<file path="config.mk">
export PLATFORM = ihp-sg13g2
export DESIGN_NAME = wb_slave_regfile
export DESIGN_NICKNAME = d
export VERILOG_FILES = /design/src/rtl/wb_pkg.sv /design/src/rtl/wb_slave_fsm.sv /design/src/rtl/wb_slave_regfile.sv
export SDC_FILE = /design/constraint.sdc
export NUM_CORES = 1
export LEC_CHECK = 0
export ABC_AREA = 1
export ABC_CLOCK_PERIOD_IN_PS = 2700
export BUFFER_PORTS_ARGS = -buffer_cell sg13g2_buf_2
export CORE_AREA = 18 18 193 196
export DETAILED_ROUTE_END_ITERATION = 12
export DIE_AREA = 0 0 211 214
export HOLD_SLACK_MARGIN = 0.03
export PLACE_DENSITY = 0.71
export SYNTH_ARGS = -nofsm -noshare
export SYNTH_HDL_FRONTEND = slang
export SYNTH_SLANG_ARGS = --single-unit
</file>
<file path="constraint.sdc">
create_clock -name clk_i -period 2.7 [get_ports clk_i]
set_clock_uncertainty 0.2 [all_clocks]
set_input_delay 0.405 -clock clk_i [delete_from_list [all_inputs] [get_ports clk_i]]
set_output_delay 0.405 -clock clk_i [all_outputs]
set_load 0.005 [all_outputs]
</file>
<file path="src/rtl/wb_pkg.sv">
// Shared Wishbone widths, register map constants and slave FSM state type.
// Every Wishbone block imports this package.
package wb_pkg;

  localparam int WB_ADDR_WIDTH = 8;
  localparam int WB_DATA_WIDTH = 32;

  localparam int WB_REG_CTRL     = 0;
  localparam int WB_REG_STAT     = 1;
  localparam int WB_REG_SCRATCH0 = 2;

  localparam int CTRL_IRQ_EN  = 0;
  localparam int CTRL_CNT_CLR = 1;

  typedef logic [WB_ADDR_WIDTH-1:0] wb_addr_t;
  typedef logic [WB_DATA_WIDTH-1:0] wb_data_t;

  typedef enum logic [1:0] {
    WBS_IDLE,
    WBS_WAIT,
    WBS_ACK
  } wb_slv_state_t;

  typedef struct packed {
    logic     we;
    wb_addr_t adr;
    wb_data_t dat;
  } wb_req_t;

endpackage

</file>
<file path="src/rtl/wb_slave_fsm.sv">
// Wishbone classic-cycle handshake: accepts a request, inserts wait states,
// then pulses ack_o for one cycle. Flags the edge on which the transfer takes effect.
module wb_slave_fsm
  import wb_pkg::*;
#(
  parameter int unsigned WAIT_STATES = 0
) (
  input  logic     clk_i,
  input  logic     rst_i,
  input  logic     cyc_i,
  input  logic     stb_i,
  input  logic     we_i,
  input  wb_addr_t adr_i,
  input  wb_data_t dat_i,
  output logic     ack_o,
  output logic     commit_o,
  output wb_req_t  cmd_o
);

  localparam logic [3:0] WAIT_LOAD = (WAIT_STATES == 0) ? 4'd0 : 4'(WAIT_STATES - 1);

  wb_slv_state_t state_q, state_d;
  logic [3:0]    cnt_q, cnt_d;
  wb_req_t       req_q, req_d;

  // NOTE: every output of this block gets a default first, so no path can infer a latch.
  always_comb begin
    state_d  = state_q;
    cnt_d    = cnt_q;
    req_d    = req_q;
    commit_o = 1'b0;
    unique case (state_q)
      WBS_IDLE: begin
        if (cyc_i && stb_i) begin
          req_d = '{we: we_i, adr: adr_i, dat: dat_i};
          if (WAIT_STATES == 0) begin
            state_d  = WBS_ACK;
            commit_o = 1'b1;
          end else begin
            cnt_d   = WAIT_LOAD;
            state_d = WBS_WAIT;
          end
        end
      end
      WBS_WAIT: begin
        if (!(cyc_i && stb_i)) begin
          state_d = WBS_IDLE;
        end else if (cnt_q == 4'd0) begin
          state_d  = WBS_ACK;
          commit_o = 1'b1;
        end else begin
          cnt_d = cnt_q - 4'd1;
        end
      end
      WBS_ACK:  state_d = WBS_IDLE;
      default:  state_d = WBS_IDLE;
    endcase
  end

  // With zero wait states the request commits on the edge that samples it,
  // so the consumer must see the live bus values rather than the latched copy.
  assign cmd_o = req_d;
  assign ack_o = (state_q == WBS_ACK);

  // NOTE: sequential state uses non-blocking assignments only, so every flop samples pre-edge values.
  always_ff @(posedge clk_i) begin
    if (!rst_i) begin
      state_q <= WBS_IDLE;
      cnt_q   <= 4'd0;
      req_q   <= '0;
    end else begin
      state_q <= state_d;
      cnt_q   <= cnt_d;
      req_q   <= req_d;
    end
  end

endmodule

</file>
<file path="src/rtl/wb_slave_regfile.sv">
// Wishbone CSR slave: CTRL, STAT (write counter + irq pending) and scratch registers,
// behind a wait-state handshake FSM, with a level interrupt.
module wb_slave_regfile
  import wb_pkg::*;
#(
  parameter int          NUM_REGS    = 4,
  parameter int unsigned WAIT_STATES = 0,
  parameter int          STAT_CNT_W  = 8
) (
  input  logic                     clk_i,
  input  logic                     rst_i,
  input  logic                     cyc_i,
  input  logic                     stb_i,
  input  logic                     we_i,
  input  logic [WB_ADDR_WIDTH-1:0] adr_i,
  input  logic [WB_DATA_WIDTH-1:0] dat_i,
  output logic                     ack_o,
  output logic [WB_DATA_WIDTH-1:0] dat_o,
  output logic                     irq_o
);

  localparam int NUM_SCR = NUM_REGS - WB_REG_SCRATCH0;
  localparam int SCR_IW  = (NUM_SCR > 1) ? $clog2(NUM_SCR) : 1;

  wb_req_t cmd;
  logic    commit;

  wb_slave_fsm #(
    .WAIT_STATES(WAIT_STATES)
  ) u_fsm (
    .clk_i   (clk_i),
    .rst_i   (rst_i),
    .cyc_i   (cyc_i),
    .stb_i   (stb_i),
    .we_i    (we_i),
    .adr_i   (adr_i),
    .dat_i   (dat_i),
    .ack_o   (ack_o),
    .commit_o(commit),
    .cmd_o   (cmd)
  );

  wb_data_t                       ctrl_q, ctrl_d;
  logic [NUM_SCR-1:0][WB_DATA_WIDTH-1:0] scr_q, scr_d;
  logic [STAT_CNT_W-1:0]          cnt_q, cnt_d;
  logic                           pend_q, pend_d;
  wb_data_t                       dat_q, dat_d;

  logic              is_ctrl, is_stat, is_scr;
  logic [SCR_IW-1:0] scr_idx;
  wb_data_t          stat_word, rdata;
  logic              set_pend, clr_pend;

  always_comb begin
    is_ctrl = (cmd.adr == wb_addr_t'(WB_REG_CTRL));
    is_stat = (cmd.adr == wb_addr_t'(WB_REG_STAT));
    is_scr  = (cmd.adr >= wb_addr_t'(WB_REG_SCRATCH0)) && (int'(cmd.adr) < NUM_REGS);
    scr_idx = SCR_IW'(cmd.adr - wb_addr_t'(WB_REG_SCRATCH0));

    stat_word                   = '0;
    stat_word[STAT_CNT_W-1:0]   = cnt_q;
    stat_word[WB_DATA_WIDTH-1]  = pend_q;

    rdata = '0;
    if (is_ctrl)      rdata = ctrl_q;
    else if (is_stat) rdata = stat_word;
    else if (is_scr)  rdata = scr_q[scr_idx];
  end

  always_comb begin
    ctrl_d   = ctrl_q;
    scr_d    = scr_q;
    cnt_d    = cnt_q;
    dat_d    = '0;
    set_pend = 1'b0;
    clr_pend = 1'b0;
    if (commit) begin
      if (cmd.we) begin
        if (is_ctrl) begin
          ctrl_d               = cmd.dat;
          ctrl_d[CTRL_CNT_CLR] = 1'b0;
          cnt_d = cmd.dat[CTRL_CNT_CLR] ? '0 : cnt_q + 1'b1;
        end else if (is_scr) begin
          scr_d[scr_idx] = cmd.dat;
          cnt_d          = cnt_q + 1'b1;
          set_pend       = ctrl_q[CTRL_IRQ_EN];
        end
      end else begin
        // Read data is registered so a STAT read returns pending as it was before the clear.
        dat_d    = rdata;
        clr_pend = is_stat;
      end
    end
    pend_d = set_pend ? 1'b1 : (clr_pend ? 1'b0 : pend_q);
  end

  // NOTE: the scratch array is small and must read 0 after reset, so it is reset like any register.
  always_ff @(posedge clk_i) begin
    if (!rst_i) begin
      ctrl_q <= '0;
      scr_q  <= '0;
      cnt_q  <= '0;
      pend_q <= 1'b0;
      dat_q  <= '0;
    end else begin
      ctrl_q <= ctrl_d;
      scr_q  <= scr_d;
      cnt_q  <= cnt_d;
      pend_q <= pend_d;
      dat_q  <= dat_d;
    end
  end

  assign dat_o = dat_q;
  assign irq_o = pend_q & ctrl_q[CTRL_IRQ_EN];

endmodule

</file>
==> metrics list, run 1 <==
* Run status: finished with violations
- Failing checks: fanout limit
- Die footprint: 45200 sq um
* Hold violation total from the final report: 0
* Critical setup path kind: reg -> reg
- The area growth from synthesis to layout is 24.2%.
- TritonCTS created 49 clock buffers.
* Instance count along the most critical hold path: 4
- Number of detailed-routing iterations run before antenna repair: 4
* Most used cells in the layout excluding fill and tap cells: nand2_1 (204), dfrbpq_1 (177), tiehi (177)
- For the pin with the worst max-slew slack, the measured transition is 0.461 ns.
- Summed over all failing endpoints, the final setup total negative slack is 0 ns.
* Final hold slack: 0.0791 ns
- Dividing the detail-routed wire length by the instance count gives between 20 and 25 microns.
- Critical path destination: scr_q[25]
- The tightest min-delay check is of the in -> reg type.
- Setup repair after global routing left no endpoint under its margin.
- For this design the static power due to leakage is 796 nW.
* Number of buffers on the longest clock path: 3
* TritonCTS clock tree: built
- Pin placement for this block handled 79 I/O pins.
* Total global routing overflow: 0
* Post-Syn Area per Cell: 15.6 sq um
- The detailed router finished its first iteration with 260 violations.
- The most critical setup path has its startpoint at u_fsm.state_q[1].
- Final setup viols: 0
* Net count reported at finish: 1375
* Fill cell count: around 1600
* Register-to-register path setup slack: between 0.4 and 0.5 ns
- The final layout contains routed wiring with a total length of about 27000 microns.
- Area of the core region: roughly 30000 sq um
- Measured along the x axis, the die boundary spans between 200 and 250 microns.
- Post-route DRC: 0
- Reg2reg path depth: 11
- Synthesis produced a netlist whose cell count is 985.
* Max Transition Viols Final: 0
* Global Route Usage Sum: 0.0829
* Count of clock tree sinks: 177
- Yosys warning total: 1
* Vias in the first global route: between 6000 and 7000
- Entering global routing, the biggest net connects 17 pins.
- Post-layout min period: roughly 2.2 ns
- Of the available clock period, the critical path in the final layout requires 0.817.
* Critical Path Slowest Stage Cell: nand4_1
- Power per unit of standard cell area: 342 nW/um^2
- Number of gates given a new drive strength after cts: 0
- Critical path's largest stage delay: 0.36 ns
- The library cell used most frequently in the layout, excluding fill and tap cells, is nand2_1.
- Layout cell share with drive strength beyond 1: 0.112
- Number of antenna violations at the first check in global routing: 0
- Routability cong.: 0.476
- For this configuration, the core starts out at a cell density of 0.505.
- In this run the critical register-to-register path is launched from u_fsm.state_q[1].
- After clock tree synthesis, the clock-pin slew on the worst setup and hold paths is 0.03 ns.
- Maximum fanout along the worst path: 8
- 0 antenna diodes ended up in the layout.
- Vias per cell: 5.04
- STA puts the critical path data required time at about 2.7 ns.
- Arrival @ worst endpoint: around 2.2 ns
- Max_cap viols: 0
- In this run, synthesis produced a sequential element count of 177.
- Number of standard-cell rows in the floorplan: 46
- The number of buffers and inverters on the critical path is 4.
- DP Wirelength: between 20000 and 25000 microns
- After synthesis, the netlist uses 26 different library cells.
* H-tree depth: 5
- For this run, the register share of the synthesized area comes to 0.565.
- Buffers inserted during post-CTS setup optimization: 0
- After detailed placement, the design holds a cell count of 1278.
- Overall power consumption after layout is estimated at ~6.5 mW.
- From bottom edge to top edge, the die measures 214 microns.
- Slew headroom: 0.816
- Max IR drop VDD: 8.15 mV
- CP Capture Type: register
* Antenna Nets Post-Route: 0
- The flow inserted 0 tap cells.
* Via count: 6769
* Max Clock Freq: 453 MHz
* FF+latch area: 8670 sq um
* Category of the worst setup path launch point: register
- The critical path runs through a total of 11 cells.
* Multi-input gate area in the final layout: 5390 sq um
- Measured on the finished design, the core utilization comes to 0.627.
* Critical register-to-register path endpoint: scr_q[25]
* Top cell family by delay on the critical path: simple AND/OR/NAND/NOR gates
- The first global-routing pass estimated 44000 microns of wire.
* Clock insertion delay at the later pin of the skew report: between 0.3 and 0.4 ns
- Final cell count without fillers: 1343
* Max-fanout violation count: 1
- The critical path goes through inv_4 > nor2b_2 > buf_1 > nand2_1 > o21ai_1 > nand4_1 > nor2_2 > buf_2 > buf_1 > nand2_1 > a21oi_1.
- Input and output buffers added on the ports amount to 78.
- Cell area after technology mapping: roughly 15000 sq um
- The root buffer cell chosen for the clock tree is buf_8.
through the flow:
stage	instance area (sq um)	worst slack, ns
2_1_floorplan	16600	0.905
5_1_grt	19100	0.298
6_report	19100	0.495
4_1_cts	19100	0.488
3_3_place_gp	17500	0.362
3_5_place_dp	17500	0.277
cell type report:
| class | instances | share of cell area |
|---|---|---|
| clock buffer | 49 | 0.0789 |
| clock inverter | 15 | 0.00428 |
| inverter | 106 | 0.0306 |
| multi-input combinational | 634 | 0.283 |
| sequential | 177 | 0.455 |
| tie | 177 | 0.0674 |
| timing repair buffer | 185 | 0.0807 |
routing by layer:
layer	track usage	vias to the layer above	wire length, microns
Metal2	0.208	2929	14800
Metal5	0	-	0
Metal3	0.132	89	12100
Metal1	-	3751	-
Metal4	0	0	438
sequential cells by signal, summed over array words and instances (netlist names):
name	cells
dat_o	32
u_fsm.req_q	40
scr_q	64
cnt_q	8
ctrl_q	31
u_fsm.state_q	1
pend_q	1
where the power goes:
part	internal [mW]	total (mW)	switching (mW)
logic	0.0847	0.269	0.184
registers	3.61	3.62	0.00966
clock network	1.77	2.62	0.847
total	5.47	6.51	1.04
synth_stat cells, drive strengths merged:
master  number  area, sq um
a21oi      162         1470
o21ai       35          318
nand2b      41          377
xnor2        1         14.5
mux2         1         18.1
nor2b       38          348
a21o        31          394
tiehi        1         7.26
nor3         1         9.07
xor2         2         29.0
inv        106          582
nand2      214         1590
nand4        3         32.7
nand3        5         45.4
nor2        95          704
buf         67          691
and2         5         45.4
dfrbpq     177         8670
how the worst min path moves through the flow:
| stage | start | endpoint | slack (ns) |
|---|---|---|---|
| final | dat_i[7] | u_fsm.req_q[7] | 0.08 |
| after global routing | dat_i[10] | u_fsm.req_q[10] | 0.06 |
| after CTS | dat_i[7] | u_fsm.req_q[7] | 0.06 |
| after detailed placement | ctrl_q[8] | ctrl_q[8] | 0.08 |
| after global placement | ctrl_q[29] | ctrl_q[29] | 0.08 |
| after floorplan | ctrl_q[29] | ctrl_q[29] | 0.07 |
cells by family (layout without fill, tap and decap cells):
| group | count (synthesis) | after routing | synth area share |
|---|---|---|---|
| AND/OR/NAND/NOR | 402 | 402 | 0.205 |
| XOR/XNOR | 3 | 3 | 0.00284 |
| buffers and inverters | 173 | 355 | 0.0830 |
| multiplexers | 1 | 1 | 0.00118 |
| flip-flops | 177 | 177 | 0.565 |
| other | 1 | 177 | 0.000473 |
| AO/OA/AOI/OAI | 228 | 228 | 0.142 |
repair_timing:
item,CTS,global route
endpoints found under the setup margin,0,0
hold buffers,1,0
endpoints found under the hold margin,4,0
tightest hold or removal path, stage by stage:
cell and delay, ns:
buf_2 0.06, inv_1 0.03, a21o_1 0.10, nor2_1 0.03
No activity file was read; power rests on OpenSTA's default activity.
==> run 2, diff against run 1 <==
--- a/config.mk
+++ b/config.mk
@@ -6,13 +6,13 @@
 export NUM_CORES = 1
 export LEC_CHECK = 0
 export ABC_AREA = 1
-export ABC_CLOCK_PERIOD_IN_PS = 2700
+export ABC_CLOCK_PERIOD_IN_PS = 2000
 export BUFFER_PORTS_ARGS = -buffer_cell sg13g2_buf_2
 export CORE_AREA = 18 18 193 196
 export DETAILED_ROUTE_END_ITERATION = 12
 export DIE_AREA = 0 0 211 214
 export HOLD_SLACK_MARGIN = 0.03
-export PLACE_DENSITY = 0.71
+export PLACE_DENSITY = 0.73
 export SYNTH_ARGS = -nofsm -noshare
 export SYNTH_HDL_FRONTEND = slang
 export SYNTH_SLANG_ARGS = --single-unit
==> constraint.sdc (replaced) <==
create_clock -name clk_i -period 2 [get_ports clk_i]
set_clock_uncertainty 0.2 [all_clocks]
set_input_delay 0.3 -clock clk_i [delete_from_list [all_inputs] [get_ports clk_i]]
set_output_delay 0.3 -clock clk_i [all_outputs]
set_load 0.005 [all_outputs]
==> run 2 against run 1 <==
Non-clock buffer count grew 45. Largest power group unchanged. Highest routed layer is now Metal5. Via count up 2.2%. Register-to-register slack worse by 0.36 ns. The flow still finishes with violations (fanout limit). Largest cell class unchanged. Sequential share of layout area decreased by 2.1 points. Routed wire length grew 2.0%.
==> metrics list, run 2 (synthesis gave the netlist of run 1 again) <==
* Antenna Nets Post-Route: 0 (unchanged)
- Leaving out fill and tap cells, the most frequent cell in the layout is nand2_1.
* Total non-filler cell area in the finished layout: 20000 sq um (+4.9%)
- The largest driver fanout on the critical path was 8 (unchanged).
* Most used cells in the layout excluding fill and tap cells: nand2_1 (204), dfrbpq_1 (177), tiehi (177)
* Number of placed cells counting well taps: 1279 (+0.078%)
- Total global routing overflow: 0 (unchanged)
* Switching share of power: 0.160 (about the same)
- The average wire length per cell after detail routing came to 20.1 microns (-1.3%).
* Worst EP required: 2.05 ns (-0.69 ns)
* Power spent charging and discharging nets: 1.41 mW (+36%)
* Post-layout min period: 1.86 ns (-0.341 ns)
- The die width is 211 microns (unchanged).
- Final setup viols: 0 (unchanged)
* CP Capture Type: register
- The number of diodes is 0 (unchanged).
- From synthesis to final layout, the design area changed by 30.3%.
* Number of tap instances: 0 (unchanged)
- The final period utilization was 0.932 (+0.116).
- Height of the die: 214 microns (unchanged)
- Global-route wire length before repair: 44600 microns (+1.4%)
- Die footprint: 45200 sq um (unchanged)
- The largest voltage drop on the vdd net came to 8.15 mV (about the same).
- The number of levels the H-tree was split into came to 5 (unchanged).
- The number of global-route vias before repair is 7193 (+2.9%).
* Top-Level Pins: 79 (unchanged)
- Critical path's largest stage delay: 0.19 ns (-0.17 ns)
* Global Route Usage Sum: 0.0844 (+0.00151)
- FF+latch area: 8670 sq um (unchanged)
* Fill cell count: 1527 (-5.4%)
- Number of antenna violations at the first check in global routing: 0 (unchanged)
* Layout cell share with drive strength beyond 1: 0.133 (+0.0209)
* Failing checks: fanout limit
- Max Clock Freq: 536 MHz (+18%)
* Number of detailed-routing iterations run before antenna repair: 6 (+2)
- For this design, the slowest cell found on the critical path is dfrbpq_1.
* Area of the core region: 30400 sq um (unchanged)
- Arrival @ worst endpoint: 1.91 ns (-0.33 ns)
- The power density relative to cell area is 443 nW/um^2 (+30%).
* Total clock buffers created by CTS: 49 (unchanged)
- The placer congestion estimate was 0.473 (-0.63%).
- Via count: 6917 (+2.2%)
- The maximum buffer depth of the clock tree came to 3 (unchanged).
- The number of endpoints with negative hold slack in the final report is 0 (unchanged).
- TritonCTS built the clock tree.
- The fraction of power consumed by sequential logic came to 0.552 (-0.004).
- The overall routed net length was 27900 microns (+2.0%).
- In this run the worst hold path is classified as in -> reg.
- Top cell family by delay on the critical path: buffers and inverters
* IO buf count: 78 (unchanged)
* Run status: finished with violations
* Clock power share: 0.400 (-0.003)
- The combinational fraction of design power came to 0.049 (+0.008).
- The number of max-fanout violations in the final report came to 1 (unchanged).
* Critical setup path kind: reg -> reg
- The total power draw is 8.86 mW (+36%).
* Cell mode on critical path: buf_1
* Max_cap viols: 0 (unchanged)
* Number of standard-cell rows in the floorplan: 46 (unchanged)
- The area used by multi-input combinational logic came to 5400 sq um (+0.13%).
- DP Wirelength: 20700 microns (-1.6%)
* Total leakage power: 768 nW (-3.5%)
- Transition time at the pin with the least slew margin: 0.316 ns (-0.146 ns)
- The tree is rooted in a buf_8.
- Post-route DRC: 0 (unchanged)
- Internal power of the cells: 7.44 mW (+36%)
- Largest net degree at the start of global routing: 17 (unchanged)
- Largest register by flop count: scr_q
- Category of the worst setup path launch point: register
- Net count reported at finish: 1420 (+3.3%)
- Number of flip-flops under the largest register name: 64 (unchanged)
- Effective utilization at floorplan: 0.505 (unchanged)
* Combined buffer and inverter count along the critical path: 7 (+3)
- The first-iteration detailed-routing DRC count came to 321 (+23%).
- The share of the core filled with cells was 0.658 (+0.0308).
- Cells along the critical path: inv_4 > nor2b_2 > buf_8 > buf_1 > buf_1 > buf_1 > buf_1 > nor2_1 > a21o_1 > inv_1 > nand2_1 > a21oi_1
* Final cell count without fillers: 1388 (+3.4%)
* Placed standard-cell area: 17700 sq um (+1.4%)
- The number of sinks driven by the clock tree is 177 (unchanged).
- The detailed-route vias per instance is 4.98 (-1.1%).
- CTS clock-pin slew for the worst setup and hold paths: 0.03 ns (about the same)
- Max Transition Viols Final: 0 (unchanged)
* Slew headroom: 0.874 (+0.0581)
- The clock latency on the worst-skew pair is 0.38 ns (about the same).
==> run 2: cell count changes in the layout (fill, tap and decap cells not counted) <==
| cell | before | now |
|---|---|---|
| dlygate4sd3_1 | 1 | 39 |
| buf_4 | 3 | 10 |
| buf_1 | 99 | 74 |
| nor2b_2 | 1 | 3 |
| buf_2 | 81 | 95 |
| nor2b_1 | 37 | 35 |
| buf_8 | 34 | 45 |
==> run 2: cell type report <==
type                       count  share of cell area
sequential                   177               0.434
tie                          177              0.0643
clock inverter                15             0.00408
multi-input combinational    634               0.270
clock buffer                  49              0.0752
inverter                     106              0.0291
timing repair buffer         230               0.123
==> run 2: per-layer routing <==
metal / routed length (microns) / GRT usage / vias to the layer above / share of wire
Metal5: 14 / 0 / - / 0.00050
Metal4: 673 / 0.00169 / 4 / 0.024
Metal3: 12200 / 0.134 / 109 / 0.44
Metal2: 15000 / 0.211 / 2966 / 0.54
Metal1: - / - / 3838 / -
==> run 2: tightest hold or removal path, cell delays in order <==
cell	delay, ns
buf_2	0.05
inv_1	0.05
nand3_1	0.05
nand2_1	0.05
a21oi_1	0.08
==> run 2: timing repair <==
item / 4_1_cts / 5_1_grt
hold buffers: 39 / 0
setup buffers: 0 / 6
endpoints found under the setup margin: 0 / 42
hold endpoints to repair: 42 / 0
gates resized for setup: 0 / 7
==> run 2: through the flow <==
step	setup WS (ns)	setup TNS [ns]	hold slack (ns)
2_1_floorplan	0.310	0	0.0659
3_3_place_gp	0.00909	0	0.0751
3_5_place_dp	-0.108	-1.19	0.0789
4_1_cts	0.0263	0	0.0427
5_1_grt	-0.00150	-0.00244	0.0566
6_report	0.135	0	0.0763
==> run 2: power groups by stage <==
stage / clock (mW) / combinational (mW) / sequential [mW]
final: 3.54 / 0.430 / 4.89
after global routing: 3.75 / 0.484 / 4.89
after CTS: 3.60 / 0.419 / 4.89
after detailed placement: 0 / 0.371 / 4.93
after global placement: 0 / 0.365 / 4.93
after floorplan: 0 / 0.247 / 4.92
==> run 2: worst paths after layout <==
path | from | end | slack [ns] | cells past startpoint
setup reg to reg | u_fsm.state_q[1] | scr_q[59] | 0.14 | 12
setup / recovery | u_fsm.state_q[1] | scr_q[59] | 0.14 | 12
hold reg to reg | ctrl_q[15] | ctrl_q[15] | 0.08 | 2
hold / removal | we_i | pend_q | 0.08 | 5
==> run 3, diff against run 2 <==
--- a/config.mk
+++ b/config.mk
@@ -8,11 +8,11 @@
 export ABC_AREA = 1
 export ABC_CLOCK_PERIOD_IN_PS = 2000
 export BUFFER_PORTS_ARGS = -buffer_cell sg13g2_buf_2
-export CORE_AREA = 18 18 193 196
+export CORE_AREA = 25 25 200 203
 export DETAILED_ROUTE_END_ITERATION = 12
-export DIE_AREA = 0 0 211 214
+export DIE_AREA = 0 0 225 228
 export HOLD_SLACK_MARGIN = 0.03
-export PLACE_DENSITY = 0.73
+export PLACE_DENSITY = 0.81
 export SYNTH_ARGS = -nofsm -noshare
 export SYNTH_HDL_FRONTEND = slang
 export SYNTH_SLANG_ARGS = --single-unit
==> run 3 against run 2 <==
Utilization grew 0.34 points. Routed wire length increased by 6.6%. Power up 0.24%. Worst hold slack improved by 0.0089 ns. Largest power group unchanged. Register-to-register slack barely moved. Global-route usage decreased by 0.57 points. Count of clock-buffer cells in the layout did not move. Via count is 3.5% higher. Sequential cell count is the same. Combinational power is 3% higher. Clock power hardly changed. The run still ends with fanout limit unresolved. Non-clock buffer count is 12 higher.
==> metrics list, run 3 (synthesis gave the netlist of run 1 again) <==
- The core box area was 30300 sq um (-0.27%).
- DP Wirelength: 21700 microns (+5.0%)
- The run finished, with violations left.
- The number of buffers created by CTS came to 49 (unchanged).
- The largest driver fanout on the critical path came to 8 (unchanged).
- The number of top-level pins came to 79 (unchanged).
* CP Capture Type: register
* Final cell count without fillers: 1400 (+0.86%)
- Slew headroom: 0.901 (+0.0269)
* Via count: 7157 (+3.5%)
* Setup TNS: 0 ns (unchanged)
- Count of clock tree sinks: 177 (unchanged)
- Max Transition Viols Final: 0 (unchanged)
- The critical path ends at scr_q[38].
- DIE WIDTH: 225 microns (+6.6%)
* Reg2reg path depth: 14 (+2)
* Critical setup path kind: reg -> reg
* Transition time at the pin with the least slew margin: 0.248 ns (-0.0676 ns)
* Power spent charging and discharging nets: 1.43 mW (+1.4%)
- CTS root buf: buf_8
- The die extent in y came to 228 microns (+6.5%).
- The max-capacitance violation count is 0 (unchanged).
- Largest net degree at the start of global routing: 17 (unchanged)
- Final wirelength: 29700 microns (+6.6%)
* Final hold slack: 0.0851 ns (+0.00886 ns)
- Vias per cell: 5.11 (+2.6%)
- H-tree depth: 5 (unchanged)
- Fin util: 0.661 (+0.00337)
- Max Clock Freq: 537 MHz (+0.12%)
* Period utilisation layout: 0.931 (-0.00111)
- Leading cell type in the layout, fill and taps excluded: nand2_1
- Routability cong.: 0.516 (+9.1%)
- The minimum clock period after layout is 1.86 ns (-0.00222 ns).
- TritonCTS clock tree: built
- Number of standard-cell rows in the floorplan: 46 (unchanged)
* Effective utilization at floorplan: 0.507 (+0.00139)
* Number of flip-flops under the largest register name: 64 (unchanged)
- The count of final setup violators came to 0 (unchanged).
- Worst EP required: 2.04 ns (about the same)
* Placed standard-cell area: 17700 sq um (+0.14%)
* Number of tap instances: 0 (unchanged)
- Number of antenna violations at the first check in global routing: 0 (unchanged)
- The proportion of total power due to net switching was 0.162 (+0.00192).
- Power share of the sequential group: 0.550 (-0.002)
- The register with the most flip-flops in the final layout is scr_q.
- From synthesis to final layout, the design area changed by 30.6%.
* Total non-filler cell area in the finished layout: 20000 sq um (+0.24%)
- Internal power of the cells: 7.44 mW (about the same)
- Die footprint: 51300 sq um (+14%)
- The worst setup path is launched from a register.
- Most used cells in the layout excluding fill and tap cells: nand2_1 (204), dfrbpq_1 (177), tiehi (177)
* Post-route DRC: 0 (unchanged)
* Initial detailed-routing violation count: 308 (-4.0%)
- The share of cells above drive strength 1 came to 0.134 (+0.000286).
* Crit. Startpoint: u_fsm.state_q[1]
- Failing checks: fanout limit
- The number of max-fanout violations in the final report was 1 (unchanged).
* Instance count along the most critical hold path: 2 (-3)
- Global Route Usage Sum: 0.0787 (-0.00567)
- The number of endpoints with negative hold slack in the final report was 0 (unchanged).
* Number of buffers on the longest clock path: 3 (unchanged)
* Critical register-to-register path endpoint: scr_q[38]
- Power share of the combinational group: 0.050 (about the same)
- The first-pass iteration count of the detailed router is 4 (-2).
* Total global routing overflow: 0 (unchanged)
- The cell total after placement came to 1290 (+0.86%).
- WL/cell: 21.2 microns (+5.7%)
* Net count reported at finish: 1432 (+0.85%)
- IO buf count: 78 (unchanged)
* Total leakage power: 775 nW (+0.95%)
- The fraction of power consumed by the clock network is 0.400 (about the same).
- Diode insertion count for antenna repair: 0 (unchanged)
- The clock latency on the worst-skew pair was 0.37 ns (about the same).
- The wire length of the first global-routing pass came to 47600 microns (+6.8%).
* Register-to-register path setup slack: 0.14 ns (about the same)
* Antenna Nets Post-Route: 0 (unchanged)
- The number of global-route vias before repair is 7480 (+4.0%).
- Hold Crit Class: reg -> reg
* Power per unit of standard cell area: 443 nW/um^2 (about the same)
* Launch point of the worst reg-to-reg path: u_fsm.state_q[1]
* Max IR drop VDD: 7.72 mV (-5.3%)
- The clock-pin slew on the worst setup and hold paths came to 0.03 ns (about the same).
* Arrival @ worst endpoint: 1.90 ns (about the same)
run 3: changes by cell type in the layout (fill, tap and decap cells not counted):
| cell | change |
|---|---|
| buf_1 | +10 |
| buf_2 | +5 |
| buf_8 | -3 |
| nor2_1 | -1 |
| nor2_2 | +1 |
| nor2b_1 | +1 |
| nor2b_2 | -1 |
run 3: cell type report:
cell class | count | area, sq um
Fill cell | 1439 | 10300
Sequential cell | 177 | 8670
Multi-Input combinational cell | 634 | 5400
Timing Repair Buffer | 242 | 2510
Clock buffer | 49 | 1500
Tie cell | 177 | 1280
Inverter | 106 | 582
Clock inverter | 15 | 81.6
run 3: routing by layer:
layer   routed length, microns  vias up  global-route usage
Metal2                   16000     3124               0.204
Metal3                   12400      153               0.119
Metal4                    1280        2             0.00189
Metal5                      38        -                   0
Metal1                       -     3878                   -
run 3: repair_timing:
item / in CTS / in global routing
endpoints found under the setup margin: 21 / 64
gates resized for setup: 2 / 8
hold endpoints to repair: 41 / 0
pin swaps: 0 / 1
hold buffers: 39 / 0
setup buffers: 0 / 7
run 3: power groups by stage:
stage | Sequential [mW] | Combinational (mW) | Clock, mW
global route | 4.89 | 0.496 | 3.75
detailed placement | 4.93 | 0.374 | 0
CTS | 4.89 | 0.424 | 3.58
floorplan | 4.92 | 0.247 | 0
finish | 4.89 | 0.442 | 3.55
global placement | 4.93 | 0.364 | 0
run 3: worst max-delay path, cell delays in order, from the launching register on:
cell      delay, ns
dfrbpq_1       0.19
inv_4          0.03
nor2b_2        0.17
buf_1          0.11
nand2b_1       0.06
nand2_1        0.07
nand2_2        0.06
nor2_2         0.10
nand4_1        0.17
buf_1          0.14
nor2_2         0.07
buf_8          0.10
buf_1          0.10
nand2_1        0.08
a21oi_1        0.09
run 3: worst min-delay path by stage:
| stage | start | end |
|---|---|---|
| after detailed placement | ctrl_q[10] | ctrl_q[10] |
| after global placement | ctrl_q[6] | ctrl_q[6] |
| after global routing | we_i | pend_q |
| after floorplan | ctrl_q[29] | ctrl_q[29] |
| after CTS | adr_i[1] | u_fsm.req_q[33] |
| final | ctrl_q[18] | ctrl_q[18] |
run 3: per-stage QoR:
stage	total power, mW	worst slack [ns]
floorplan	5.17	0.310
global placement	5.29	0.00656
detailed placement	5.30	-0.242
CTS	8.89	0.00582
global route	9.13	-0.00439
finish	8.88	0.138
